[src/rtl/icache_loader_pkg.sv]
// Shared definitions for the I-cache program loader, the core and the I-cache.
package icache_loader_pkg;

   localparam int ICACHE_ADDR_W = 10;
   localparam int INSTR_W       = 32;

   typedef enum logic [1:0] {
      ST_IDLE  = 2'd0,
      ST_LOAD  = 2'd1,
      ST_FLUSH = 2'd2,
      ST_RUN   = 2'd3
   } loader_state_e;

endpackage

[src/rtl/icache_loader_if.sv]
// Instruction-word stream into the loader and the I-cache write port out of it.
interface icache_loader_if
   import icache_loader_pkg::*;
#(
   parameter int ADDR_W = ICACHE_ADDR_W,
   parameter int DATA_W = INSTR_W
);
   logic              in_valid;
   logic [DATA_W-1:0] in_data;
   logic              in_last;
   logic              in_ready;
   logic              ic_we;
   logic [ADDR_W-1:0] ic_waddr;
   logic [DATA_W-1:0] ic_wdata;

   modport master (
      output in_valid, in_data, in_last,
      input  in_ready, ic_we, ic_waddr, ic_wdata
   );

   modport slave (
      input  in_valid, in_data, in_last,
      output in_ready, ic_we, ic_waddr, ic_wdata
   );
endinterface

[src/rtl/icache_loader.sv]
// Fills the I-cache from a valid/ready word stream starting at address 0,
// then holds start high to release the core.
//
// state | meaning
// IDLE  | after reset, waiting for load
// LOAD  | accepting words, one write per transfer
// FLUSH | final write lands, no transfers
// RUN   | start=1, counters frozen until next load
module icache_loader
   import icache_loader_pkg::*;
#(
   parameter int ADDR_W = ICACHE_ADDR_W,
   parameter int DATA_W = INSTR_W,
   parameter int DEPTH  = 2**ADDR_W
) (
   input  logic              Clk,
   input  logic              Rst_n,
   input  logic              load,
   icache_loader_if.slave    bus,
   output logic              start,
   output logic              busy,
   output logic [ADDR_W:0]   word_count,
   output logic [DATA_W-1:0] checksum,
   output logic              overflow
);

   localparam logic [1:0] IDLE  = ST_IDLE;
   localparam logic [1:0] LOAD  = ST_LOAD;
   localparam logic [1:0] FLUSH = ST_FLUSH;
   localparam logic [1:0] RUN   = ST_RUN;

   localparam logic [ADDR_W:0] LAST_CNT = (ADDR_W+1)'(DEPTH - 1);

   logic [1:0] state;
   logic       xfer;

   assign bus.in_ready = (state == LOAD);
   assign busy         = (state == LOAD) || (state == FLUSH);
   assign start        = (state == RUN);
   assign xfer         = bus.in_valid & bus.in_ready;

   always_ff @(posedge Clk or negedge Rst_n) begin
      if (!Rst_n) begin
         state        <= IDLE;
         bus.ic_we    <= 1'b0;
         bus.ic_waddr <= '0;
         bus.ic_wdata <= '0;
         word_count   <= '0;
         checksum     <= '0;
         overflow     <= 1'b0;
      end else begin
         bus.ic_we <= 1'b0;
         case (state)
            IDLE, RUN: begin
               if (load) begin
                  word_count <= '0;
                  checksum   <= '0;
                  overflow   <= 1'b0;
                  state      <= LOAD;
               end
            end
            LOAD: begin
               if (xfer) begin
                  bus.ic_we    <= 1'b1;
                  bus.ic_waddr <= word_count[ADDR_W-1:0];
                  bus.ic_wdata <= bus.in_data;
                  word_count   <= word_count + 1'b1;
                  checksum     <= checksum + bus.in_data;
                  // in_last on the DEPTH-th word is a clean exact fill, not an overflow
                  if (bus.in_last) begin
                     state <= FLUSH;
                  end else if (word_count == LAST_CNT) begin
                     overflow <= 1'b1;
                     state    <= FLUSH;
                  end
               end
            end
            FLUSH:   state <= RUN;
            default: state <= IDLE;
         endcase
      end
   end

endmodule

[src/flat_wrapper.sv]
// flat-port wrapper written by rule: the top's interface ports become plain ports
module icache_loader_flat import icache_loader_pkg::*;
#(
   parameter int ADDR_W = ICACHE_ADDR_W,
   parameter int DATA_W = INSTR_W,
   parameter int DEPTH  = 2**ADDR_W
)
  (Clk, Rst_n, load, start, busy, word_count, checksum, overflow, bus_in_valid, bus_in_data, bus_in_last, bus_in_ready, bus_ic_we, bus_ic_waddr, bus_ic_wdata);
  icache_loader_if #(.ADDR_W(ADDR_W), .DATA_W(DATA_W)) bus_i ();
  input  logic Clk;
  input  logic Rst_n;
  input  logic load;
  output logic start;
  output logic busy;
  output logic [ADDR_W:0] word_count;
  output logic [DATA_W-1:0] checksum;
  output logic overflow;
  input wire logic [$bits(bus_i.in_valid)-1:0] bus_in_valid;
  input wire logic [$bits(bus_i.in_data)-1:0] bus_in_data;
  input wire logic [$bits(bus_i.in_last)-1:0] bus_in_last;
  output wire logic [$bits(bus_i.in_ready)-1:0] bus_in_ready;
  output wire logic [$bits(bus_i.ic_we)-1:0] bus_ic_we;
  output wire logic [$bits(bus_i.ic_waddr)-1:0] bus_ic_waddr;
  output wire logic [$bits(bus_i.ic_wdata)-1:0] bus_ic_wdata;
  assign bus_i.in_valid = bus_in_valid;
  assign bus_i.in_data = bus_in_data;
  assign bus_i.in_last = bus_in_last;
  assign bus_in_ready = bus_i.in_ready;
  assign bus_ic_we = bus_i.ic_we;
  assign bus_ic_waddr = bus_i.ic_waddr;
  assign bus_ic_wdata = bus_i.ic_wdata;
  icache_loader #(.ADDR_W(ADDR_W), .DATA_W(DATA_W), .DEPTH(DEPTH)) u_core (.Clk(Clk), .Rst_n(Rst_n), .load(load), .bus(bus_i), .start(start), .busy(busy), .word_count(word_count), .checksum(checksum), .overflow(overflow));
endmodule
[config.mk]
export PLATFORM = ihp-sg13g2
export DESIGN_NAME = icache_loader_flat
export DESIGN_NICKNAME = d
export VERILOG_FILES = /design/src/rtl/icache_loader_pkg.sv /design/src/rtl/icache_loader_if.sv /design/src/rtl/icache_loader.sv /design/src/flat_wrapper.sv
export SDC_FILE = /design/constraint.sdc
export NUM_CORES = 1
export LEC_CHECK = 0
export BUFFER_PORTS_ARGS = -buffer_cell sg13g2_buf_2
export CORE_MARGIN = 20
export CORE_UTILIZATION = 60
export DETAILED_ROUTE_END_ITERATION = 12
export PLACE_DENSITY = 0.95
export REMOVE_ABC_BUFFERS = 1
export SYNTH_ARGS = -nofsm -noshare
export SYNTH_HDL_FRONTEND = slang
export SYNTH_SLANG_ARGS = --single-unit
[constraint.sdc]
create_clock -name Clk -period 4.6 [get_ports Clk]
set_input_delay 0.46 -clock Clk [delete_from_list [all_inputs] [get_ports Clk]]
set_output_delay 0.46 -clock Clk [all_outputs]
set_load 0.005 [all_outputs]
# Yosys cells after proc, flatten, opt, wreduce, memory -nomap -nowiden
# Cells that the tools add are included.
# word_totals
output_inout_bits	90
inputBits	37
ff_bits	89
# classes
add_sub_neg	2
muxes	18
reduce_logical	8
n_eq_ne	9
n_bitwise	1
# ops
operator	n
32-bit 2-to-1 mux	2
32-bit case mux with 2 select lines	1
32-bit adder	1
11-bit 2-to-1 mux	2
11-bit case mux with 2 select lines	1
11-bit by 1-bit adder with 11-bit output, second input constant	1
11-bit by 10-bit == test with 1-bit output, second input constant	1
2-bit 2-to-1 mux	4
2-bit inequality test, second input constant	4
1-bit 2-to-1 mux	6
2-bit case mux with 3 select lines	1
3-bit AND reduction	2
5-bit AND reduction	1
2-bit == test, second input constant	2
3-bit inequality test, second input constant	1
2-bit by 1-bit == test with 1-bit output, second input constant	1
2-bit logical NOT	1
1-bit case mux with 2 select lines	1
2-bit AND reduction	1
2-bit nonzero test	1
2-bit OR reduction	1
1-bit bitwise AND	1
1-bit logical OR	1

# Longest topological paths before layout
# Gate-level depths: netlist (run 1).
# depth
word_depth	5
ltp_mapped	14
depth_no_buf	12

# Worst setup path before layout (run 1)
# No wires, ideal clock.
# synth_path
kind	input-to-reg
from	input port bus_in_data[0]
to	register u_core.checksum[29]
setup_slack_ns	2.271
stages	13
arrival_time_ns	2.210
setup_ns	0.119
n_path_buf	1
cell_sequence	a22oi_1 nor2_2 a221oi_1 a22oi_1 o21ai_1 nand4_1 buf_4 a221oi_1 nor4_2 o21ai_1 xor2_1 a21o_2 a21o_1
# synth_via
elab_chain_cells	3
# synth_rtl
element	line	source
start, declared	flat_wrapper.sv:19	input wire logic [$bits(bus_i.in_data)-1:0] bus_in_data;
32-bit adder	icache_loader.sv:68	checksum <= checksum + bus.in_data;
32-bit 2-to-1 mux	icache_loader.sv:63	if (xfer) begin
32-bit case mux with 2 select lines	icache_loader.sv:53	case (state)
end signal, assigned	icache_loader.sv:68	
end, declared	icache_loader.sv:23	output logic [DATA_W-1:0] checksum,
# Every way passes these cells. The select of a mux whose other input is x is not followed.
# A chain may end at the register's enable or synchronous reset.

# Worst setup path after layout (run 1)
# layout_path
from	register u_core.checksum[1]
to	register u_core.checksum[30]
# layout_via
elab_chain_cells	3
# layout_rtl
element	line
32-bit adder	icache_loader.sv:68
32-bit 2-to-1 mux	icache_loader.sv:63
32-bit case mux with 2 select lines	icache_loader.sv:53
# Every way passes these cells. The select of a mux whose other input is x is not followed.

==> results by group, run 1 <==
GRT
  – Global-route wire length before repair: 31.98 mm
  – Gr usage total: 10.15%
  – Largest net degree at the start of global routing: 17
  – Grt ovf: 0
  – Initial antenna violation count: 0
  – Vias in the first global route: 4850

Power
  – Lkg Pwr: 331.4 nW
  – Comb pwr share: 32.9%
  – Reg power frac: 52.0%
  – PwrDens: 279.0 mW/mm²
  – Switching share of power: 29.74%
  – Internal power: 2.154 mW
  – Clock power share: 15.2%
  – Net Switching: 911.9 µW
  – VDD IR-drop max: 4.254 mV

Worst setup path
  – Kind of end point of the critical path: flop
  – R2R depth: 12
  – Flop-to-flop setup slack: 1.77 ns
  – Worst EP required: 4.82 ns
  – CP arrival: 3.05 ns
  – Critical Path Source: u_core.checksum[1]
  – CP Class: flop to flop
  – Crit Reg-Reg Startpoint: u_core.checksum[1]
  – Worst setup path end: u_core.checksum[30]
  – Reg-to-Reg End: u_core.checksum[30]
  – CP Max Fanout: 6
  – Critical path launch point type: flop

Layout
  – Syn-to-layout area delta: 16.32%
  – NumNets Final: 785
  – Sequential Area: 0.004360 mm²
  – # diodes: 0
  – Share of cells above drive strength 1: 19.52%
  – Multi-input gate area: 0.004583 mm²
  – Filler instances: 687
  – Final core utilization: 72.52%

Floorplan
  – # IOs: 127
  – Tap cells: 0
  – Die span in y: 165.5 µm
  – Row count: 32
  – Core Area: 0.01515 mm²
  – Die footprint: 0.02738 mm²
  – Starting Density: 62.34%
  – Die X: 165.5 µm

Synth
  – Yosys cell types: 31
  – Top-count cell post-synth: dfrbpq_1
  – Top-area cell type share of the netlist area: 46.15%
  – Mean post-synth cell area: 15.67 µm²
  – Area of the mapped netlist: 0.009448 mm²
  – Commonest cells in the netlist: dfrbpq_1 (89), o21ai_1 (87), nand2_1 (71)
  – Yosys reg bits: 89
  – Synthesis warning total: 1
  – Seq/Total Area, Yosys: 46.15%
  – Post-Syn Instances: 603
  – Main synth FF type: dfrbpq_1
  – Cell taking the most area after synthesis: dfrbpq_1
  – Ranking of synthesized cells by area: dfrbpq_1 (46%), o21ai_1 (8.4%), mux2_1 (6.3%)

Detailed routing
  – Top layer in use: Metal5
  – Vias: 4813
  – Final wirelength: 20.56 mm
  – Routed Antenna Nets: 0
  – Metal3 routed WL: 8.638 mm
  – DRT iter0 DRCs: 297
  – Routed wl Metal4: 797 µm
  – Drt drc: 0
  – Metal2 wire length: 11.12 mm
  – Per-cell routed wire length: 27.31 µm
  – Vias per Instance: 6.392
  – DRT Pass-1 Iters: 4

Clock network
  – H-tree depth: 4
  – Post-CTS setup buffers: 0
  – CTS Hold Bufs: 0
  – Root buffer cell: buf_4
  – Reg clk slew, reported paths: 0.04 ns
  – CTS tree: done
  – Clock Latency Late Sink: 0.34 ns
  – Number of CTS-inserted buffers: 17
  – Clock Sinks: 89
  – Max clock buf depth: 2
  – CTS resizes: 0

Timing
  – Worst Tran Pin Value: 0.3952 ns
  – Slew Limit Fails: 0
  – Slew HR: 84.24%
  – Fin crit share: 61.52%
  – Minimum clock period: 2.830 ns
  – Final setup fails: 0
  – Hold Vio Cnt, Final: 0
  – Pins over their fanout limit: 1
  – Final WS setup: 1.770 ns
  – Setup_tns: 0 ns
  – Clk_skew: 0.005179 ns
  – RSZ-0062 raised after global routing: no
  – Fmax achieved: 353.4 MHz

Placed design
  – DP HPWL: 16.21 mm
  – Worst slack, placed: 1.509 ns
  – Final Wtd Congestion: 0.5359
  – # port buffers: 126

Status
  – Run status: complete, but fails checks
  – Failing checks: fanout limit

Job
  – Max-Cap Viols: 0

Min path
  – Hold Path Class: flop to flop
## cell families after synthesis
logic type	after synthesis	share of synthesized area [%]
AOI/OAI and AO/OA	166	17.65
xor gates and xnor gates	33	5.070
buffers and inverters	72	5.339
DFF	89	46.15
muxes	34	6.549
and+or+nand+nor	209	19.24
## layer usage
| metal | vias up | track usage, % |
|---|---|---|
| Metal5 | - | 0 |
| Metal4 | 2 | 0.3356 |
| Metal3 | 167 | 14.59 |
| Metal2 | 2205 | 27.12 |
| Metal1 | 2439 | - |
## worst min path at each step
stage	startpoint	endpoint	slack (ns)	cells past startpoint
after global placement	u_core.bus.ic_wdata[30]	u_core.bus.ic_wdata[30]	0.27	2
after floorplan	u_core.overflow	u_core.overflow	0.27	2
final	u_core.overflow	u_core.overflow	0.29	2
after CTS	u_core.bus.ic_wdata[19]	u_core.bus.ic_wdata[19]	0.29	2
after global routing	u_core.bus.ic_wdata[10]	u_core.bus.ic_wdata[10]	0.31	2
after detailed placement	u_core.bus.ic_wdata[19]	u_core.bus.ic_wdata[19]	0.28	2
## layout make-up
type,count,area share [%]
multi-input cells,442,41.70
clock inverters,7,0.3467
repair buffers,171,13.37
flip-flops and latches,89,39.67
clock buffers,17,3.566
inverters,27,1.337
## layout by cell type, fill, tap and decap left out, drive strengths merged
| cell type | instances |
|---|---|
| a21o | 21 |
| a21oi | 40 |
| a221oi | 14 |
| a22oi | 4 |
| and2 | 15 |
| and3 | 4 |
| and4 | 1 |
| buf | 188 |
| dfrbpq | 89 |
| inv | 34 |
| mux2 | 34 |
| nand2 | 71 |
| nand2b | 4 |
| nand3 | 8 |
| nand3b | 7 |
| nand4 | 7 |
| nor2 | 37 |
| nor2b | 4 |
| nor3 | 21 |
| nor4 | 1 |
| o21ai | 87 |
| or2 | 18 |
| or3 | 9 |
| or4 | 2 |
| xnor2 | 19 |
| xor2 | 14 |
## registers in the layout (all words and copies together), names as in the netlist
name,flops
u_core.state,2
u_core.word_count,11
u_core.checksum,32
u_core.bus.ic_wdata,32
u_core.bus.ic_we,1
u_core.bus.ic_waddr,10
u_core.overflow,1
## through the flow
stage	area, µm²	power [mW]	hold slack (ns)	cells
3_3_place_gp	10560	2.531	0.2703	729
5_1_grt	10990	3.235	0.3134	753
4_1_cts	10990	3.072	0.2879	753
3_5_place_dp	10560	2.601	0.2779	729
6_report	10990	3.066	0.2860	753
2_1_floorplan	9090	2.170	0.2693	558
## power by group through the flow
stage | Combinational, mW | Clock [mW] | Sequential, mW
floorplan | 0.599 | 0 | 1.57
global placement | 0.950 | 0 | 1.58
detailed placement | 1.00 | 0 | 1.60
CTS | 1.01 | 0.471 | 1.59
global route | 1.11 | 0.502 | 1.62
finish | 1.01 | 0.465 | 1.59
## critical path, cell delays in order (launching register included)
cell and delay (ns):
dfrbpq_1 0.21, a22oi_1 0.15, nor2_2 0.08, a221oi_1 0.34, a22oi_1 0.28, o21ai_1 0.23, nand4_1 0.39, a221oi_1 0.26
nor4_2 0.11, o21ai_1 0.21, nand3_1 0.20, nand4_1 0.09, and4_1 0.16
No activity file was read; power rests on OpenSTA's default activity.
==> run 2: changes to the inputs <==
--- a/config.mk
+++ b/config.mk
@@ -5,11 +5,12 @@
 export SDC_FILE = /design/constraint.sdc
 export NUM_CORES = 1
 export LEC_CHECK = 0
+export ABC_AREA = 1
 export BUFFER_PORTS_ARGS = -buffer_cell sg13g2_buf_2
 export CORE_MARGIN = 20
-export CORE_UTILIZATION = 60
+export CORE_UTILIZATION = 49
 export DETAILED_ROUTE_END_ITERATION = 12
-export PLACE_DENSITY = 0.95
+export PLACE_DENSITY = 0.86
 export REMOVE_ABC_BUFFERS = 1
 export SYNTH_ARGS = -nofsm -noshare
 export SYNTH_HDL_FRONTEND = slang
==> constraint.sdc (replaced) <==
create_clock -name Clk -period 2.49 [get_ports Clk]
set_input_delay 0.249 -clock Clk [delete_from_list [all_inputs] [get_ports Clk]]
set_output_delay 0.249 -clock Clk [all_outputs]
set_load 0.005 [all_outputs]
==> run 2 against run 1 <==
Effect of this change:
- the run ends with fanout limit, setup timing unresolved
- synthesized area down 8.2%
- clock skew up 0.0039 ns
- synthesized cell count down 1.0%
- total power up 85%
- critical path depth up 23
- sequential cell count unchanged
==> results by group, run 2 <==
Status
  – Run status: complete, but fails checks (unchanged)
  – Failing checks: fanout limit, setup timing (was fanout limit)

Worst setup path
  – CP Max Fanout: 4 (was 6)
  – Flop-to-flop setup slack: -0.001 ns (was 1.77 ns)
  – Critical path launch point type: flop (unchanged)
  – Most used cell along the critical path: nand2_2
  – CP Class: flop to flop (unchanged)
  – Slowest cell delay on critical path: 0.22 ns (was 0.39 ns)
  – Worst path slowest cell: dfrbpq_1 (was nand4_1)
  – Reg-to-Reg End: u_core.checksum[26] (was u_core.checksum[30])
  – Crit Reg-Reg Startpoint: u_core.checksum[2] (was u_core.checksum[1])
  – Worst EP required: 2.69 ns (was 4.82 ns)
  – R2R depth: 35 (was 12)
  – Kind of end point of the critical path: flop (unchanged)
  – CP arrival: 2.70 ns (was 3.05 ns)

GRT
  – Largest net degree at the start of global routing: 17 (unchanged)
  – Grt ovf: 0 (unchanged)
  – Vias in the first global route: 4473 (was 4850)
  – Global-route wire length before repair: 28.84 mm (was 31.98 mm)
  – Initial antenna violation count: 0 (unchanged)
  – Gr usage total: 8.292% (was 10.15%)

Layout
  – Syn-to-layout area delta: 22.91% (was 16.32%)
  – Filler instances: 884 (was 687)
  – Cell Count, Final, Fillers Out: 798 (was 753)
  – Highest-count cells in the layout ignoring fill and taps: buf_2 (131), inv_1 (100), nand2_1 (99), dfrbpq_1 (87), o21ai_1 (71) (was buf_2 (126), dfrbpq_1 (89), o21ai_1 (87), nand2_1 (71), buf_1 (45))
  – # diodes: 0 (unchanged)
  – Commonest non-fill, non-tap cell in the layout: buf_2 (unchanged)
  – Regs by FF count: u_core.bus.ic_wdata x32, u_core.checksum x32, u_core.word_count x11 (unchanged)
  – Final Instance Area: 0.01066 mm² (was 0.01099 mm²)
  – Share of cells above drive strength 1: 24.31% (was 19.52%)
  – Final core utilization: 62.60% (was 72.52%)
  – NumNets Final: 830 (was 785)

Min path
  – Min-delay src: bus_in_data[19] (was u_core.overflow)
  – Hold Path Class: input port to flop (was flop to flop)
  – Hold depth: 3 (was 2)
  – WHS Endpoint: u_core.bus.ic_wdata[19] (was u_core.overflow)

Floorplan
  – Die span in y: 173.0 µm (was 165.5 µm)
  – # IOs: 127 (unchanged)
  – Die X: 173.0 µm (was 165.5 µm)
  – Core Area: 0.01703 mm² (was 0.01515 mm²)
  – Die footprint: 0.02994 mm² (was 0.02738 mm²)
  – Tap cells: 0 (unchanged)
  – Row count: 34 (was 32)
  – Starting Density: 50.93% (was 62.34%)

Synth
  – Area of the mapped netlist: 0.008671 mm² (was 0.009448 mm²)
  – Ranking of synthesized cells by area: dfrbpq_1 (50%), nand2_1 (8.8%), o21ai_1 (7.4%) (was dfrbpq_1 (46%), o21ai_1 (8.4%), mux2_1 (6.3%))
  – Compound-Gate Fraction of Synth Area: 12.89% (was 17.65%)
  – Top-count cell post-synth: nand2_1 (was dfrbpq_1)
  – Mean post-synth cell area: 14.52 µm² (was 15.67 µm²)
  – Seq/Total Area, Yosys: 50.28% (was 46.15%)
  – Xor/xnor share of the synthesized area: 2.344% (was 5.070%)
  – Yosys reg bits: 89 (unchanged)
  – Synthesis warning total: 1 (unchanged)
  – Post-synthesis simple-gate area fraction: 22.62% (was 19.24%)
  – Top-area cell type share of the netlist area: 50.28% (was 46.15%)
  – Post-synthesis mux area share: 4.624% (was 6.549%)
  – Main synth FF type: dfrbpq_1 (unchanged)
  – Largest family of logic cells by synthesized area: simple AND/OR/NAND/NOR gates (unchanged)
  – Cell taking the most area after synthesis: dfrbpq_1 (unchanged)
  – Post-Syn Instances: 597 (was 603)
  – Yosys cell types: 23 (was 31)
  – Commonest cells in the netlist: nand2_1 (105), inv_1 (94), dfrbpq_1 (89) (was dfrbpq_1 (89), o21ai_1 (87), nand2_1 (71))

Placed design
  – Placed insts: 755 (was 729)
  – Worst slack, placed: -0.03504 ns (was 1.509 ns)
  – DP Area: 0.01004 mm² (was 0.01056 mm²)
  – Final Wtd Congestion: 0.5637 (was 0.5359)
  – DP HPWL: 14.69 mm (was 16.21 mm)
  – # port buffers: 126 (unchanged)

Power
  – Power Total: 5.671 mW (was 3.066 mW)
  – VDD IR-drop max: 7.955 mV (was 4.254 mV)
  – PwrDens: 532.1 mW/mm² (was 279.0 mW/mm²)
  – Lkg Pwr: 464.8 nW (was 331.4 nW)

Timing
  – Worst Tran Pin Value: 0.2372 ns (was 0.3952 ns)
  – Hold Vio Cnt, Final: 0 (unchanged)
  – Minimum clock period: 2.491 ns (was 2.830 ns)
  – Pins over their fanout limit: 1 (unchanged)
  – Slew Limit Fails: 0 (unchanged)
  – Final WS setup: -0.001191 ns (was 1.770 ns)
  – Final setup fails: 1 (was 0)
  – Clk_skew: 0.009062 ns (was 0.005179 ns)
  – Setup_tns: -0.001191 ns (was 0 ns)
  – Fin crit share: 100.0% (was 61.52%)
  – Min Hold Slack: 0.1122 ns (was 0.2860 ns)
  – RSZ-0062 raised after global routing: yes (was no)
  – Fmax achieved: 401.4 MHz (was 353.4 MHz)
  – Slew HR: 90.54% (was 84.24%)

Job
  – Max-Cap Viols: 0 (unchanged)

Clock network
  – Root buffer cell: buf_4 (unchanged)
  – CTS tree: done (unchanged)
  – Reg clk slew, reported paths: 0.04 ns (about the same)
  – Clock Sinks: 89 (unchanged)
  – Number of CTS-inserted buffers: 17 (unchanged)
  – H-tree depth: 4 (unchanged)
  – CTS Hold Bufs: 0 (unchanged)
  – Clock Latency Late Sink: 0.34 ns (about the same)
  – Max clock buf depth: 2 (unchanged)

Detailed routing
  – Vias per Instance: 5.724 (was 6.392)
  – Vias: 4568 (was 4813)
  – Final wirelength: 18.69 mm (was 20.56 mm)
  – DRT Pass-1 Iters: 4 (unchanged)
  – Per-cell routed wire length: 23.42 µm (was 27.31 µm)
  – Drt drc: 0 (unchanged)
  – Routed Antenna Nets: 0 (unchanged)
  – DRT iter0 DRCs: 229 (was 297)
==> run 2: cell count changes in the layout (fill, tap and decap cells not counted), moves of 16 or more <==
| cell | delta |
|---|---|
| a21o_1 | -18 |
| inv_1 | +66 |
| nand2_1 | +28 |
| nand2_2 | +38 |
| nand3_1 | +20 |
| nor2_1 | +17 |
| nor3_1 | -20 |
| o21ai_1 | -16 |
| or2_1 | -18 |
==> run 2: worst max-delay path by stage <==
stage	start	to	cells past startpoint
finish	u_core.checksum[2]	u_core.checksum[26]	35
global route	u_core.checksum[0]	u_core.checksum[26]	36
CTS	u_core.word_count[0]	u_core.checksum[0]	19
detailed placement	bus_in_data[0]	u_core.checksum[31]	37
global placement	bus_in_data[0]	u_core.checksum[30]	37
floorplan	u_core.state[0]	u_core.checksum[0]	8
==> run 2: report_power, final <==
part	switching (mW)	internal, mW
registers	0.218	2.67
clock network	0.368	0.493
logic	1.06	0.858
==> run 2: cells by family (layout without fill, tap and decap cells) <==
family / after synthesis / after routing
xor gates and xnor gates: 14 / 14
AOI/OAI and AO/OA: 122 / 122
and+or+nand+nor: 241 / 241
muxes: 22 / 22
buffers and inverters: 109 / 310
DFF: 89 / 89
==> run 2: metal layers <==
metal / vias up / GRT usage [%] / wire, µm
Metal1: 2364 / - / -
Metal2: 2073 / 21.55 / 10180
Metal3: 131 / 12.66 / 7893
Metal4: 0 / 0 / 619
Metal5: - / 0 / 0
==> run 2: critical path: cells and delay by family, from the launching register on <==
family                 cells  cell delay [ns]
AND/OR/NAND/NOR           26             1.42
buffers and inverters      6             0.40
flip-flops                 1             0.22
XOR/XNOR                   1             0.17
AO/OA/AOI/OAI              2             0.16
==> run 2: timing repair <==
item	4_1_cts	5_1_grt
endpoints found under the hold margin	0	0
setup buffers	0	19
gates resized for setup	0	16
endpoints found under the setup margin	0	38
==> run 2: final cells by class <==
cell class	count	area, µm²	area share, %
Timing Repair Buffer	192	1638	15.37
Multi-Input combinational cell	399	3712	34.83
Clock buffer	17	391.9	3.677
Clock inverter	7	38.10	0.3575
Inverter	94	513.5	4.818
Sequential cell	89	4364	40.94
==> run 3: changes to the inputs <==
--- a/config.mk
+++ b/config.mk
@@ -8,9 +8,9 @@
 export ABC_AREA = 1
 export BUFFER_PORTS_ARGS = -buffer_cell sg13g2_buf_2
 export CORE_MARGIN = 20
-export CORE_UTILIZATION = 49
+export CORE_UTILIZATION = 55
 export DETAILED_ROUTE_END_ITERATION = 12
-export PLACE_DENSITY = 0.86
+export PLACE_DENSITY = 0.91
 export REMOVE_ABC_BUFFERS = 1
 export SYNTH_ARGS = -nofsm -noshare
 export SYNTH_HDL_FRONTEND = slang
==> constraint.sdc (replaced) <==
create_clock -name Clk -period 2.3 [get_ports Clk]
set_input_delay 0.23 -clock Clk [delete_from_list [all_inputs] [get_ports Clk]]
set_output_delay 0.23 -clock Clk [all_outputs]
set_load 0.005 [all_outputs]
==> run 3 against run 2 <==
Effect of this change:
- via count is 27% higher
- clock power rose by 12%
- sequential power is 9.0% higher
- routed wire length increased by 44%
- combinational power grew 50%
- critical path type unchanged
- fmax is 12% lower
- the flow still finishes with violations (fanout limit, setup timing)
- setup slack worse by 0.53 ns
- non-clock buffer count rose by 152
- first-iteration DRC count is 110% higher
- core utilization grew 17 points
- total power rose by 23%
- design area grew 12%
==> results by group, run 3 (same netlist as run 2, synthesis figures left out) <==
Status
  – Run status: complete, but fails checks (unchanged)
  – Failing checks: fanout limit, setup timing (unchanged)

Timing
  – RSZ-0062 raised after global routing: yes (unchanged)
  – Final setup fails: 11 (was 1)
  – Slew HR: 86.39% (was 90.54%)
  – Clk_skew: 0.008020 ns (was 0.009062 ns)
  – Fmax achieved: 353.5 MHz (was 401.4 MHz)
  – Final WS setup: -0.5289 ns (was -0.001191 ns)
  – Minimum clock period: 2.829 ns (was 2.491 ns)
  – Fin crit share: 123.0% (was 100.0%)
  – Pins over their fanout limit: 1 (unchanged)
  – Slew Limit Fails: 0 (unchanged)
  – Hold Vio Cnt, Final: 0 (unchanged)
  – Worst Tran Pin Value: 0.3413 ns (was 0.2372 ns)

Detailed routing
  – Vias per Instance: 6.087 (was 5.724)
  – Drt drc: 0 (unchanged)
  – Vias: 5783 (was 4568)
  – DRT iter0 DRCs: 488 (was 229)
  – Per-cell routed wire length: 28.29 µm (was 23.42 µm)
  – DRT Pass-1 Iters: 5 (was 4)
  – Routed Antenna Nets: 0 (unchanged)
  – Final wirelength: 26.87 mm (was 18.69 mm)

GRT
  – Initial antenna violation count: 0 (unchanged)
  – Largest net degree at the start of global routing: 17 (unchanged)
  – Gr usage total: 14.02% (was 8.292%)
  – Vias in the first global route: 5984 (was 4473)
  – Grt ovf: 0 (unchanged)
  – Global-route wire length before repair: 42.27 mm (was 28.84 mm)

Clock network
  – Clock Latency Late Sink: 0.35 ns (was 0.34 ns)
  – CTS tree: done (unchanged)
  – H-tree depth: 4 (unchanged)
  – Reg clk slew, reported paths: 0.04 ns (about the same)
  – Clock Sinks: 89 (unchanged)
  – Max clock buf depth: 2 (unchanged)
  – Root buffer cell: buf_4 (unchanged)
  – Number of CTS-inserted buffers: 17 (unchanged)
  – CTS Hold Bufs: 0 (unchanged)

Floorplan
  – Starting Density: 57.22% (was 50.93%)
  – Die X: 165.6 µm (was 173.0 µm)
  – Die span in y: 165.6 µm (was 173.0 µm)
  – Row count: 32 (was 34)
  – Core Area: 0.01515 mm² (was 0.01703 mm²)
  – Tap cells: 0 (unchanged)
  – # IOs: 127 (unchanged)
  – Die footprint: 0.02741 mm² (was 0.02994 mm²)

Worst setup path
  – Worst EP required: 2.53 ns (was 2.69 ns)
  – Slowest cell delay on critical path: 0.19 ns (was 0.22 ns)
  – Worst path slowest cell: dfrbpq_2 (was dfrbpq_1)
  – Most used cell along the critical path: buf_1 (was nand2_2)
  – CP Max Fanout: 2 (was 4)
  – CP Class: flop to flop (unchanged)
  – Buf+Inv Stages, Crit Path: 25 (was 6)
  – CP delay by family, top: buffers and inverters (was simple AND/OR/NAND/NOR gates)
  – Kind of end point of the critical path: flop (unchanged)
  – Critical path launch point type: flop (unchanged)
  – CP arrival: 3.05 ns (was 2.70 ns)

Layout
  – Commonest non-fill, non-tap cell in the layout: buf_1 (was buf_2)
  – # diodes: 0 (unchanged)
  – Regs by FF count: u_core.bus.ic_wdata x32, u_core.checksum x32, u_core.word_count x11 (unchanged)
  – Highest-count cells in the layout ignoring fill and taps: buf_1 (197), buf_2 (139), inv_1 (100), nand2_1 (88), dfrbpq_1 (87) (was buf_2 (131), inv_1 (100), nand2_1 (99), dfrbpq_1 (87), o21ai_1 (71))
  – Share of cells above drive strength 1: 24.63% (was 24.31%)
  – Syn-to-layout area delta: 38.27% (was 22.91%)
  – NumNets Final: 982 (was 830)
  – Cell Count, Final, Fillers Out: 950 (was 798)
  – Final Instance Area: 0.01199 mm² (was 0.01066 mm²)
  – Final core utilization: 79.12% (was 62.60%)

Placed design
  – # port buffers: 126 (unchanged)
  – DP Area: 0.01029 mm² (was 0.01004 mm²)
  – Worst slack, placed: -0.2150 ns (was -0.03504 ns)
  – Placed insts: 784 (was 755)
  – Final Wtd Congestion: 0.5358 (was 0.5637)
  – DP HPWL: 15.55 mm (was 14.69 mm)

Power
  – Lkg Pwr: 293.2 nW (was 464.8 nW)
  – VDD IR-drop max: 12.63 mV (was 7.955 mV)
  – PwrDens: 582.7 mW/mm² (was 532.1 mW/mm²)
  – Power Total: 6.987 mW (was 5.671 mW)

Job
  – Max-Cap Viols: 0 (unchanged)

Min path
  – Hold Path Class: input port to flop (unchanged)
==> run 3: cell types whose count changed in the layout (fill, tap and decap cells not counted), sizes merged <==
| cell | before | now |
|---|---|---|
| buf | 209 | 361 |
==> run 3: report_power, final <==
group,internal [mW],switching (mW),total [mW]
registers,2.89,0.256,3.15
clock network,0.535,0.430,0.965
logic,1.30,1.57,2.88
total,4.73,2.26,6.99
==> run 3: metrics by stage <==
step | setup TNS, ns | hold WS, ns
3_5_place_dp | -1.725 | 0.2827
6_report | -4.092 | 0.09200
2_1_floorplan | -48.51 | 0.2750
4_1_cts | -0.4555 | 0.08217
5_1_grt | -5.715 | 0.06087
3_3_place_gp | -0.1719 | 0.2763
==> run 3: final timing paths <==
check | startpoint | end | slack [ns] | cells past startpoint
max | u_core.checksum[0] | u_core.checksum[3] | -0.53 | 32
min | bus_in_data[19] | u_core.bus.ic_wdata[19] | 0.09 | 3
max reg2reg | u_core.checksum[0] | u_core.checksum[3] | -0.53 | 32
min reg2reg | u_core.bus.ic_wdata[29] | u_core.bus.ic_wdata[29] | 0.29 | 2
max in group asynchronous | Rst_n | u_core.overflow | 1.40 | 4
min in group asynchronous | Rst_n | u_core.bus.ic_wdata[4] | 0.15 | 1
==> run 3: area by class of cell <==
type / instances / area [µm²]
repair buffers: 344 / 2861
fillers: 614 / 3164
multi-input cells: 399 / 3821
clock inverters: 7 / 38.10
clock buffers: 17 / 391.9
flip-flops and latches: 89 / 4364
inverters: 94 / 513.5
==> run 3: routing by layer <==
layer   up-vias  share of wire, %  wire, µm  GRT usage (%)
Metal2     2624                49     13210          36.35
Metal3      480                37      9814          17.03
Metal4       10                14      3828          5.639
Metal1     2669                 -         -              -
Metal5        -             0.067        18              0
==> run 3: repair_timing <==
item                                    in CTS  in global routing
setup buffers                              244                 17
endpoints found under the setup margin      30                 44
pin swaps                                   12                 16
gates resized for setup                     19                 44
==> run 3: tightest hold or removal path: stages <==
cell,delay (ns)
buf_2,0.06
inv_1,0.04
o21ai_1,0.06
